==> src/rtl/multicycle_control_fsm.sv <==
// Multi-cycle CPU sequencing controller: steps each instruction through
// IF/ID/EXE/MEM/WB and decodes datapath enables from state, opcode and ALU flags.
module multicycle_control_fsm #(
    parameter int              OP_W    = 6,
    parameter logic [OP_W-1:0] HALT_OP = 6'b111111
) (
    input  logic            CLK,
    input  logic            Reset,
    input  logic [OP_W-1:0] opcode,
    input  logic            zero,
    input  logic            sign,
    output logic            IRWre,
    output logic            PCWre,
    output logic [1:0]      PCSrc,
    output logic            RegWre,
    output logic            mRD,
    output logic            mWR,
    output logic [2:0]      state,
    output logic            halted
);

    typedef enum logic [2:0] {
        S_IF   = 3'b000,
        S_ID   = 3'b001,
        S_EXE  = 3'b010,
        S_MEM  = 3'b011,
        S_WB   = 3'b100,
        S_HALT = 3'b111
    } state_t;

    localparam logic [OP_W-1:0] OP_ALU_MAX = OP_W'(6'b010111);
    localparam logic [OP_W-1:0] OP_BEQ     = OP_W'(6'b110000);
    localparam logic [OP_W-1:0] OP_BNE     = OP_W'(6'b110001);
    localparam logic [OP_W-1:0] OP_BLTZ    = OP_W'(6'b110010);
    localparam logic [OP_W-1:0] OP_J       = OP_W'(6'b111000);
    localparam logic [OP_W-1:0] OP_JR      = OP_W'(6'b111001);
    localparam logic [OP_W-1:0] OP_JAL     = OP_W'(6'b111010);
    localparam logic [OP_W-1:0] OP_SW      = OP_W'(6'b100110);
    localparam logic [OP_W-1:0] OP_LW      = OP_W'(6'b100111);

    state_t state_q, state_d;

    logic is_alu, is_beq, is_bne, is_bltz, is_branch;
    logic is_j, is_jr, is_jal, is_sw, is_lw, is_mem, is_halt;
    logic taken;
    logic irw, pcw, rw, rd, wr;
    logic [1:0] pcs;

    always_ff @(posedge CLK or posedge Reset) begin
        if (Reset) state_q <= S_IF;
        else       state_q <= state_d;
    end

    always_comb begin
        is_halt   = (opcode == HALT_OP);
        is_alu    = (opcode <= OP_ALU_MAX);
        is_beq    = (opcode == OP_BEQ);
        is_bne    = (opcode == OP_BNE);
        is_bltz   = (opcode == OP_BLTZ);
        is_branch = is_beq | is_bne | is_bltz;
        is_j      = (opcode == OP_J);
        is_jr     = (opcode == OP_JR);
        is_jal    = (opcode == OP_JAL);
        is_sw     = (opcode == OP_SW);
        is_lw     = (opcode == OP_LW);
        is_mem    = is_sw | is_lw;
        taken     = (is_beq & zero) | (is_bne & ~zero) | (is_bltz & sign);
    end

    always_comb begin
        state_d = state_q;
        irw     = 1'b0;
        pcw     = 1'b0;
        pcs     = 2'b00;
        rw      = 1'b0;
        rd      = 1'b0;
        wr      = 1'b0;
        case (state_q)
            S_IF: begin
                irw     = 1'b1;
                state_d = S_ID;
            end
            S_ID: begin
                if (is_halt) begin
                    state_d = S_HALT;
                end else if (is_alu | is_branch | is_mem) begin
                    state_d = S_EXE;
                end else begin
                    // Jumps and NOPs retire here; jal links into $31 in the same cycle.
                    pcw     = 1'b1;
                    state_d = S_IF;
                    if (is_j | is_jal) pcs = 2'b10;
                    else if (is_jr)    pcs = 2'b11;
                    rw      = is_jal;
                end
            end
            S_EXE: begin
                if (is_branch) begin
                    pcw     = 1'b1;
                    pcs     = taken ? 2'b01 : 2'b00;
                    state_d = S_IF;
                end else if (is_mem) begin
                    state_d = S_MEM;
                end else begin
                    state_d = S_WB;
                end
            end
            S_MEM: begin
                if (is_sw) begin
                    wr      = 1'b1;
                    pcw     = 1'b1;
                    state_d = S_IF;
                end else begin
                    rd      = 1'b1;
                    state_d = S_WB;
                end
            end
            S_WB: begin
                rw      = 1'b1;
                pcw     = 1'b1;
                rd      = is_lw;
                state_d = S_IF;
            end
            S_HALT: state_d = S_HALT;
            default: state_d = S_IF;
        endcase
    end

    // Enables are forced low while Reset is held, even though state already reads IF.
    assign IRWre  = irw & ~Reset;
    assign PCWre  = pcw & ~Reset;
    assign PCSrc  = Reset ? 2'b00 : pcs;
    assign RegWre = rw & ~Reset;
    assign mRD    = rd & ~Reset;
    assign mWR    = wr & ~Reset;
    assign state  = state_q;
    assign halted = (state_q == S_HALT);

endmodule

==> config.mk <==
export PLATFORM = asap7
export DESIGN_NAME = multicycle_control_fsm
export DESIGN_NICKNAME = d
export VERILOG_FILES = /design/src/rtl/multicycle_control_fsm.sv
export SDC_FILE = /design/constraint.sdc
export NUM_CORES = 1
export LEC_CHECK = 0
export ABC_AREA = 1
export BUFFER_PORTS_ARGS = -buffer_cell BUFx2_ASAP7_75t_R
export CAP_MARGIN = 20
export CORE_UTILIZATION = 37
export CORNER = TC
export DETAILED_ROUTE_END_ITERATION = 8
export GPL_TIMING_DRIVEN = 0
export HOLD_SLACK_MARGIN = 15.0
export PLACE_DENSITY_LB_ADDON = 0.2
export SLEW_MARGIN = 20
export SYNTH_ARGS = -nofsm -noshare
export SYNTH_HDL_FRONTEND = slang
export SYNTH_SLANG_ARGS = --single-unit
==> constraint.sdc <==
# times in ps, capacitances in fF
create_clock -name CLK -period 483 [get_ports CLK]
set_input_delay 48.3 -clock CLK [delete_from_list [all_inputs] [get_ports CLK]]
set_output_delay 48.3 -clock CLK [all_outputs]
set_load 1 [all_outputs]
# Word-level counts from Yosys, hierarchy flattened
# Cells that the tools add are included.
[totals] in_bits=10 elab_cells=61 ff_bits=3
[op_classes] reduce_logical=1 n_lt_le_gt_ge=1 mux=26 n_bitwise=18 n_eq_ne=14
[op_table] cell="$eq A6 B6 Y1 const B" count=9
[op_table] cell="$pmux W3 S5" count=1
[op_table] cell="$mux W2" count=6
[op_table] cell="$mux W3" count=4
[op_table] cell="$mux W1" count=11
[op_table] cell="$and A1 B1 Y1" count=8
[op_table] cell="$or A1 B1 Y1" count=8
[op_table] cell="$eq A3 B2 Y1 const B" count=2
[op_table] cell="$eq A3 B3 Y1 const B" count=2
[op_table] cell="$le A6 B5 Y1 const B" count=1
[op_table] cell="$pmux W1 S2" count=2
[op_table] cell="$pmux W1 S4" count=1
[op_table] cell="$pmux W2 S2" count=1
[op_table] cell="$eq A3 B1 Y1 const B" count=1
[op_table] cell="$logic_not A3 Y1" count=1
[op_table] cell="$not A1 Y1" count=2

# Logic depth before layout (Yosys ltp)
# Gate-level depths: netlist of the first run.
[depth] depth_word=9 ltp_mapped=7

# Least setup slack after synthesis of the first run
# Ideal clock, no wire load.
[synth_timing] path_type="register -> output" startpoint="register state_q[1] (netlist: state[1])" endpoint="output mRD" slack_ps=262.2 path_buffers=0 arrival_time_ps=172.5 stages_incl_launch_ff=5 t_required_ps=434.7 cell_sequence="DFFASRHQNx1 -> INVx3 -> OR3x2 -> OR3x1 -> AOI21x1"
[synth_between] elab_chain_len=3 word_cells_on_any_way=4 classes_between="2 x eq/ne; 1 x mux; 1 x bitwise"
[synth_lines] item="start: declaration" line="41" source="state_t state_q, state_d;"
[synth_lines] item="start signal: assignment" line="51" source="else state_q <= state_d;"
[synth_lines] item="$eq A3 B3 Y1 or $eq A3 B2 Y1 (tied branches)" line="78" source="case (state_q)"
[synth_lines] item="$pmux W1 S2 *" line="78"
[synth_lines] item="$and A1 B1 Y1 *" line="134" source="assign mRD = rd & ~Reset;"
[synth_lines] item="end: declaration" line="16" source="output logic mRD,"
# Mark *: on every way between the ends. The rest lies on a longest branch, timed or not.

# Worst setup path after layout of the first run
[layout_timing] startpoint="register state_q[0] (netlist: state[0])" endpoint="output RegWre"
[layout_between] elab_chain_len=3 word_cells_on_any_way=4 classes_between="2 x eq/ne; 1 x mux; 1 x bitwise"
[layout_lines] item="$eq A3 B3 Y1 or $eq A3 B1 Y1 (tied branches)" line="78"
[layout_lines] item="$pmux W1 S2 *" line="78"
[layout_lines] item="$and A1 B1 Y1 *" line="133" source="assign RegWre = rw & ~Reset;"
[layout_lines] item="end: declaration" line="15" source="output logic RegWre,"
# Marks and branches as above.

==> run metrics, run 1 <==
status finished, final reports clean; Starting Density 0.405; M3 Use GR 0.0780; placed inst area 10.4 µm²; setup TNS 0 ps; Final nets 111; H-tree lvl count 1; Final min period 281 ps; drt first-iter violations 3; synth warn 1; Peak VDD IR 3430 µV; area delta synth->final 33.6%; DRC errors left 0; post-DP HPWL 129 µm; RR Startpoint state[0]; clk_skew 1.22 ps; total grt overflow 0; first-pass detailed-route iteration total 2; startpoint types flip-flop; crit path DAT 233 ps; CTS root buffer BUFx2; RSZ-0062 raised after global routing no; GR Util All Layers 0.0427; core area 19.8 µm²; CP required 435 ps; Cell Count, Final, Fillers Out 132; Critical-path top delay cell DFFASRHQNx1; total CTS buffers 3; Max-slew headroom 0.806; GRT M4 Usage 0.0204; row count 16; PwrDens 7160 nW/µm²; fin util 0.541; ratio of cells with drive above 1 in the final layout 0.480; maximum clock insertion buffer count 2; crit-path max FO 4; Max-Cap Viols 0; sequential-to-total area share from yosys stat 0.142; Netlist cell types 23; top-count cell post-synth NOR2x1; Die ar. 44.3 µm²; path category of the worst min-delay check in -> async; critical path class reg -> out; critical-path cell list INVx3 -> AND3x4 -> INVx2 -> OR3x1 -> AOI21x1 -> BUFx2; Mapped Cells 75; Antenna Cells 0; Syn Area/Cell 0.107 µm²; mapped cell area 8.03 µm²; Final GP Congestion 0.464; global route hottest layer M2; crit path capture type primary output; Yosys reg bits 3; first-pass GRT wire length 241 µm; final setup violation count 0; io pins 21; post-route setup slack 202 ps; cell area after layout 10.7 µm²; clock sink total 3; Clock Latency Late Sink 34 ps; DP Cell Count 128; ys async rst share 1.00; die height 6.66 µm; crit path launch state[0]; cts hold-fix bufs 0; Clock Pin Slew Worst Setup and Hold Paths 9 ps; port buffer count 19; cell taking the most area after synthesis DFFASRHQNx1; hold slack 26.0 ps; WL/cell 1.05 µm; largest net degree at the start of global routing 7; top_reg_cell synth DFFASRHQNx1; Yosys top cell area share 0.142; setup bufs post-CTS 0; Horiz. Die Dim 6.66 µm; crit-path leading delay family flip-flops; Largest stage delay, worst path 73 ps; Hold Vio Cnt, Final 0; Buf/Inv on CP 3; worst slew pin tran 62.1 ps; CTS tree done; number of global-route vias before repair 649; DRT antenna net count 0; largest cells by area after synthesis DFFASRHQNx1, NOR2x1, AOI21x1; Tot Pwr 0.0768 mW; number of vias per cell 4.85; LEAKAGE 8.38 nW; Synth top cells by count NOR2x1, AOI21x1, INVx2, NAND2x1, OR3x1; Final Max Slew Viols 0; Vias 640; Largest register FFs 3; M2 global-route usage 0.0901; routed wire length 139 µm; Final period util 0.581; DP Worst Slack 238 ps; Fmax achieved 3560 MHz; post-CTS sizing 0
[worst paths after layout]
check,endpoint,slack [ps],cells past startpoint
worst max register to register,state[2],280,4
worst min-delay path,state[0],26,2
min in group CLK,state[1],72,5
worst min register to register,state[0],111,2
worst max-delay path,RegWre,202,6
max in group asynchronous,state[1],437,2
[final cells by class]
| cell class | count | area [µm²] |
|---|---|---|
| Timing Repair Buffer | 19 | 1.39 |
| Tap cell | 32 | 0.933 |
| Tie cell | 3 | 0.131 |
| Multi-Input combinational cell | 55 | 5.90 |
| Fill cell | 132 | 9.10 |
| Clock buffer | 4 | 0.292 |
| Sequential cell | 3 | 1.14 |
| Inverter | 15 | 0.875 |
| Buffer | 1 | 0.0729 |
[power by group]
part / total (mW) / internal [mW] / switching (mW) / leakage, nW
clock: 0.0117 / 0.00823 / 0.00348 / 0.273
combinational: 0.0474 / 0.0228 / 0.0246 / 7.63
sequential: 0.0177 / 0.0117 / 0.00599 / 0.480
[logic make-up (layout without fill, tap and decap cells)]
group | Yosys count | count (layout) | synth area share
compound gates | 11 | 11 | 0.152
xor+xnor | 1 | 1 | 0.0200
buf+inv | 16 | 39 | 0.118
flops | 3 | 3 | 0.142
other cells | 1 | 3 | 0.00544
simple gates | 43 | 43 | 0.563
[layout by cell type, fill, tap and decap left out, types with 2 or more instances in the layout]
cell type and n:
BUFx2 24, NOR2x1 11, OR3x1 7, INVx2 7, NAND2x1 7, AOI21x1 7, INVx3 4, NAND2x2 4
INVx1 4, NOR3x1 3, AND2x2 3, DFFASRHQNx1 3, TIEHIx1 3, OR3x2 2, AO21x1 2, OAI21x1 2
[metal layers]
layer / up-vias / wire (µm)
M5: 0 / 8
M3: 28 / 63
M2: 316 / 54
M6: 0 / 0
M7: - / 0
M1: 283 / -
M4: 13 / 13
[worst reg2reg max path, delay by kind of cell, from the launching register on]
| kind | cells | stage delay, ps |
|---|---|---|
| buffers and inverters | 1 | 16 |
| flip-flops | 1 | 71 |
| AND/OR/NAND/NOR | 3 | 97 |
Note: power is estimated with default switching activity, not from simulation.
==> run 2: changes to the inputs <==
clock period = 270 ps   (was 483 ps; I/O delays follow)
==> run metrics, run 2 (synthesized netlist as in run 1, its figures left out) <==
status finished, final reports clean; GR Util All Layers 0.0427; RSZ-0062 raised after global routing no; routed wire length 141 µm; final setup violation count 0; Clock Pin Slew Worst Setup and Hold Paths 9 ps; setup bufs post-CTS 0; number of vias per cell 4.92; setup TNS 0 ps; CP required 243 ps; cts hold-fix bufs 1; maximum clock insertion buffer count 2; Peak VDD IR 6130 µV; Vias 655; Max-Cap Viols 0; Critical-path top delay cell DFFASRHQNx1; Largest stage delay, worst path 79 ps; first-pass detailed-route iteration total 2; Starting Density 0.405; drt first-iter violations 3; row count 16; clock sink total 3; fin util 0.545; critical path class reg -> out; first-pass GRT wire length 242 µm; clk_skew 1.22 ps; Antenna Cells 0; ratio of cells with drive above 1 in the final layout 0.485; Fmax achieved 3850 MHz; Cell Count, Final, Fillers Out 133; Final period util 0.962; Filler cells 134; Final nets 112; crit-path leading delay family flip-flops; commonest non-fill, non-tap cell in the layout BUFx2; crit-path max FO 6; DRT antenna net count 0; critical-path cell list INVx3 -> OR3x2 -> OR3x1 -> AOI21x1 -> BUFx2; commonest cells after routing, fill and taps aside BUFx2, NOR2x1; H-tree lvl count 1; largest net degree at the start of global routing 7; Horiz. Die Dim 6.66 µm; Clock Latency Late Sink 34 ps; PwrDens 12700 nW/µm²; post-CTS sizing 0; DRC errors left 0; crit path capture type primary output; worst slew pin tran 62.2 ps; total CTS buffers 3; number of global-route vias before repair 655; Die ar. 44.3 µm²; post-route setup slack 10.2 ps; DP Worst Slack 46.7 ps; Hold Vio Cnt, Final 0; Buf/Inv on CP 2; port buffer count 19; die height 6.66 µm; CTS tree done; LEAKAGE 8.45 nW; Final Max Slew Viols 0; post-DP HPWL 129 µm; startpoint types flip-flop; DP Cell Count 128; WL/cell 1.06 µm; crit path DAT 233 ps; Max-slew headroom 0.806; Largest register FFs 3; CTS root buffer BUFx2; core area 19.8 µm²; Final GP Congestion 0.464; total grt overflow 0; area delta synth->final 34.5%; io pins 21; Final min period 260 ps; hold slack 22.3 ps; path category of the worst min-delay check in -> async
## run 2: cell count changes in the layout (fill, tap and decap cells not counted)
cell and change:
BUFx2 +1
## run 2: where the power goes
part           switching (mW)  total (mW)  internal, mW
sequential             0.0107      0.0316        0.0209
combinational          0.0441      0.0851        0.0409
clock                 0.00623      0.0210        0.0147
total                  0.0611       0.138        0.0766
## run 2: layer usage
layer | track usage | wire, µm
M2 | 0.0892 | 53
M3 | 0.0780 | 64
M4 | 0.0214 | 14
M5 | 0.0229 | 8
M6 | 0 | 0
M7 | 0 | 0
## run 2: path summary, 6_finish.rpt
path,startpoint,end,slack [ps],cells after the start
max,state[1],mRD,10,5
min,Reset,state[0],22,3
max reg2reg,state[0],state[2],67,4
min reg2reg,state[0],state[0],111,2
max in group asynchronous,Reset,state[2],228,3
min in group CLK,opcode[5],state[1],50,5
## run 2: final cells by class
| cell class | instances | area [µm²] | share of cell area |
|---|---|---|---|
| clock buffer | 4 | 0.292 | 0.0270 |
| tie | 3 | 0.131 | 0.0121 |
| timing repair buffer | 20 | 1.46 | 0.135 |
| sequential | 3 | 1.14 | 0.105 |
| multi-input combinational | 55 | 5.90 | 0.547 |
| tap | 32 | 0.933 | 0.0864 |
| buffer | 1 | 0.0729 | 0.00675 |
| inverter | 15 | 0.875 | 0.0810 |
## run 2: worst reg2reg max path, stage by stage, from the launching register on
cell	delay, ps
DFFASRHQNx1	71
INVx3	16
OR3x2	45
OR3x1	40
NAND2x2	12
## run 2: through the flow
stage / power, mW / area (µm²)
finish: 0.138 / 10.8
floorplan: 0.0964 / 8.12
global placement: 0.117 / 10.4
global route: 0.144 / 10.8
CTS: 0.139 / 10.8
detailed placement: 0.117 / 10.4
==> run 3: changes to the inputs <==
CORE_UTILIZATION = 45   (was 37)
==> run metrics, run 3 (synthesized netlist as in run 1, its figures left out) <==
H-tree lvl count 1; Final period util 0.965; commonest non-fill, non-tap cell in the layout BUFx2; number of global-route vias before repair 674; flop2flop setup slack 68 ps; maximum clock insertion buffer count 2; Final GP Congestion 0.475; crit-path max FO 4; Vias 654; path category of the worst min-delay check in -> async; setup bufs post-CTS 0; GR Util All Layers 0.0523; crit path capture type primary output; LEAKAGE 8.45 nW; Die ar. 38.8 µm²; crit path DAT 234 ps; total grt overflow 0; setup TNS 0 ps; CTS tree done; Filler cells 117; worst slew pin tran 62.1 ps; clk_skew 1.50 ps; DRC errors left 0; number of vias per cell 4.99; Max-Cap Viols 0; Max-slew headroom 0.806; Antenna Cells 0; Largest stage delay, worst path 73 ps; commonest cells after routing, fill and taps aside BUFx2, NOR2x1; critical path class reg -> out; die height 6.23 µm; Critical-path top delay cell DFFASRHQNx1; Hold Vio Cnt, Final 0; clock sink total 3; Fmax achieved 3840 MHz; ratio of cells with drive above 1 in the final layout 0.485; Clock Pin Slew Worst Setup and Hold Paths 10 ps; Final min period 261 ps; area delta synth->final 33.8%; Clock Latency Late Sink 34 ps; total CTS buffers 3; WL/cell 1.08 µm; PwrDens 12900 nW/µm²; startpoint types flip-flop; drt first-iter violations 8; post-DP HPWL 129 µm; Largest register FFs 3; status finished, final reports clean; critical-path cell list INVx3 -> AND3x4 -> INVx2 -> OR3x1 -> AOI21x1 -> BUFx2; Horiz. Die Dim 6.23 µm; row count 15; port buffer count 19; CTS root buffer BUFx2; first-pass GRT wire length 250 µm; Starting Density 0.477; Final Max Slew Viols 0; RSZ-0062 raised after global routing no; core area 16.8 µm²; hold slack 20.3 ps; final setup violation count 0; io pins 21; largest net degree at the start of global routing 7; Final nets 112; CP required 243 ps; DRT antenna net count 0; routed wire length 141 µm; Peak VDD IR 5100 µV; first-pass detailed-route iteration total 2
run 3: cell counts in the layout (fill, tap and decap cells not counted):
No cell type changed its count.
run 3: critical path: cells and delay by family, from the launching register on:
family / cells / cell delay (ps)
flip-flops: 1 / 73
AND/OR/NAND/NOR: 2 / 62
buffers and inverters: 3 / 51
AO/OA/AOI/OAI: 1 / 12
run 3: final cells by class:
class,count,area (µm²),share of cell area
tap,30,0.875,0.0814
inverter,15,0.875,0.0814
timing repair buffer,20,1.46,0.136
multi-input combinational,55,5.90,0.550
clock buffer,4,0.292,0.0271
tie,3,0.131,0.0122
sequential,3,1.14,0.106
buffer,1,0.0729,0.00678
run 3: path summary, 6_finish.rpt:
path                             to  startpoint  cells past startpoint
max                          RegWre    state[0]                      6
min                        state[2]       Reset                      3
max reg2reg                state[1]    state[2]                      5
min reg2reg                state[0]    state[0]                      2
max in group asynchronous  state[0]       Reset                      3
min in group CLK           state[1]   opcode[5]                      5
run 3: what timing repair did:
action                                 CTS  global route
resized for setup                        0             0
endpoints found under the hold margin    3             0
hold buffers                             1             0
run 3: routing by layer:
layer  up-vias  share of wire  GRT usage  wire length, µm
M2         329           0.35      0.101               50
M6           0              0          0                0
M4          10           0.11     0.0278               16
M5           0          0.050     0.0202                7
M7           -              0          0                0
M1         285              -          -                -
M3          30           0.48      0.106               67
run 3: power by group:
part	internal, mW	switching, mW	total [mW]
combinational	0.0410	0.0437	0.0847
clock	0.0148	0.00715	0.0219
sequential	0.0209	0.0109	0.0318
run 3: per-stage QoR:
stage                     instance area (µm²)  std cells  power, mW  setup slack [ps]   util
after floorplan                          8.12         77     0.0964              70.5      -
after global placement                   10.4        126      0.117              47.8  0.616
after detailed placement                 10.4        126      0.117              46.5  0.616
after CTS                                10.7        131      0.139              9.03  0.638
after global routing                     10.7        131      0.145             0.272  0.638
final                                    10.7        131      0.138              9.33  0.638
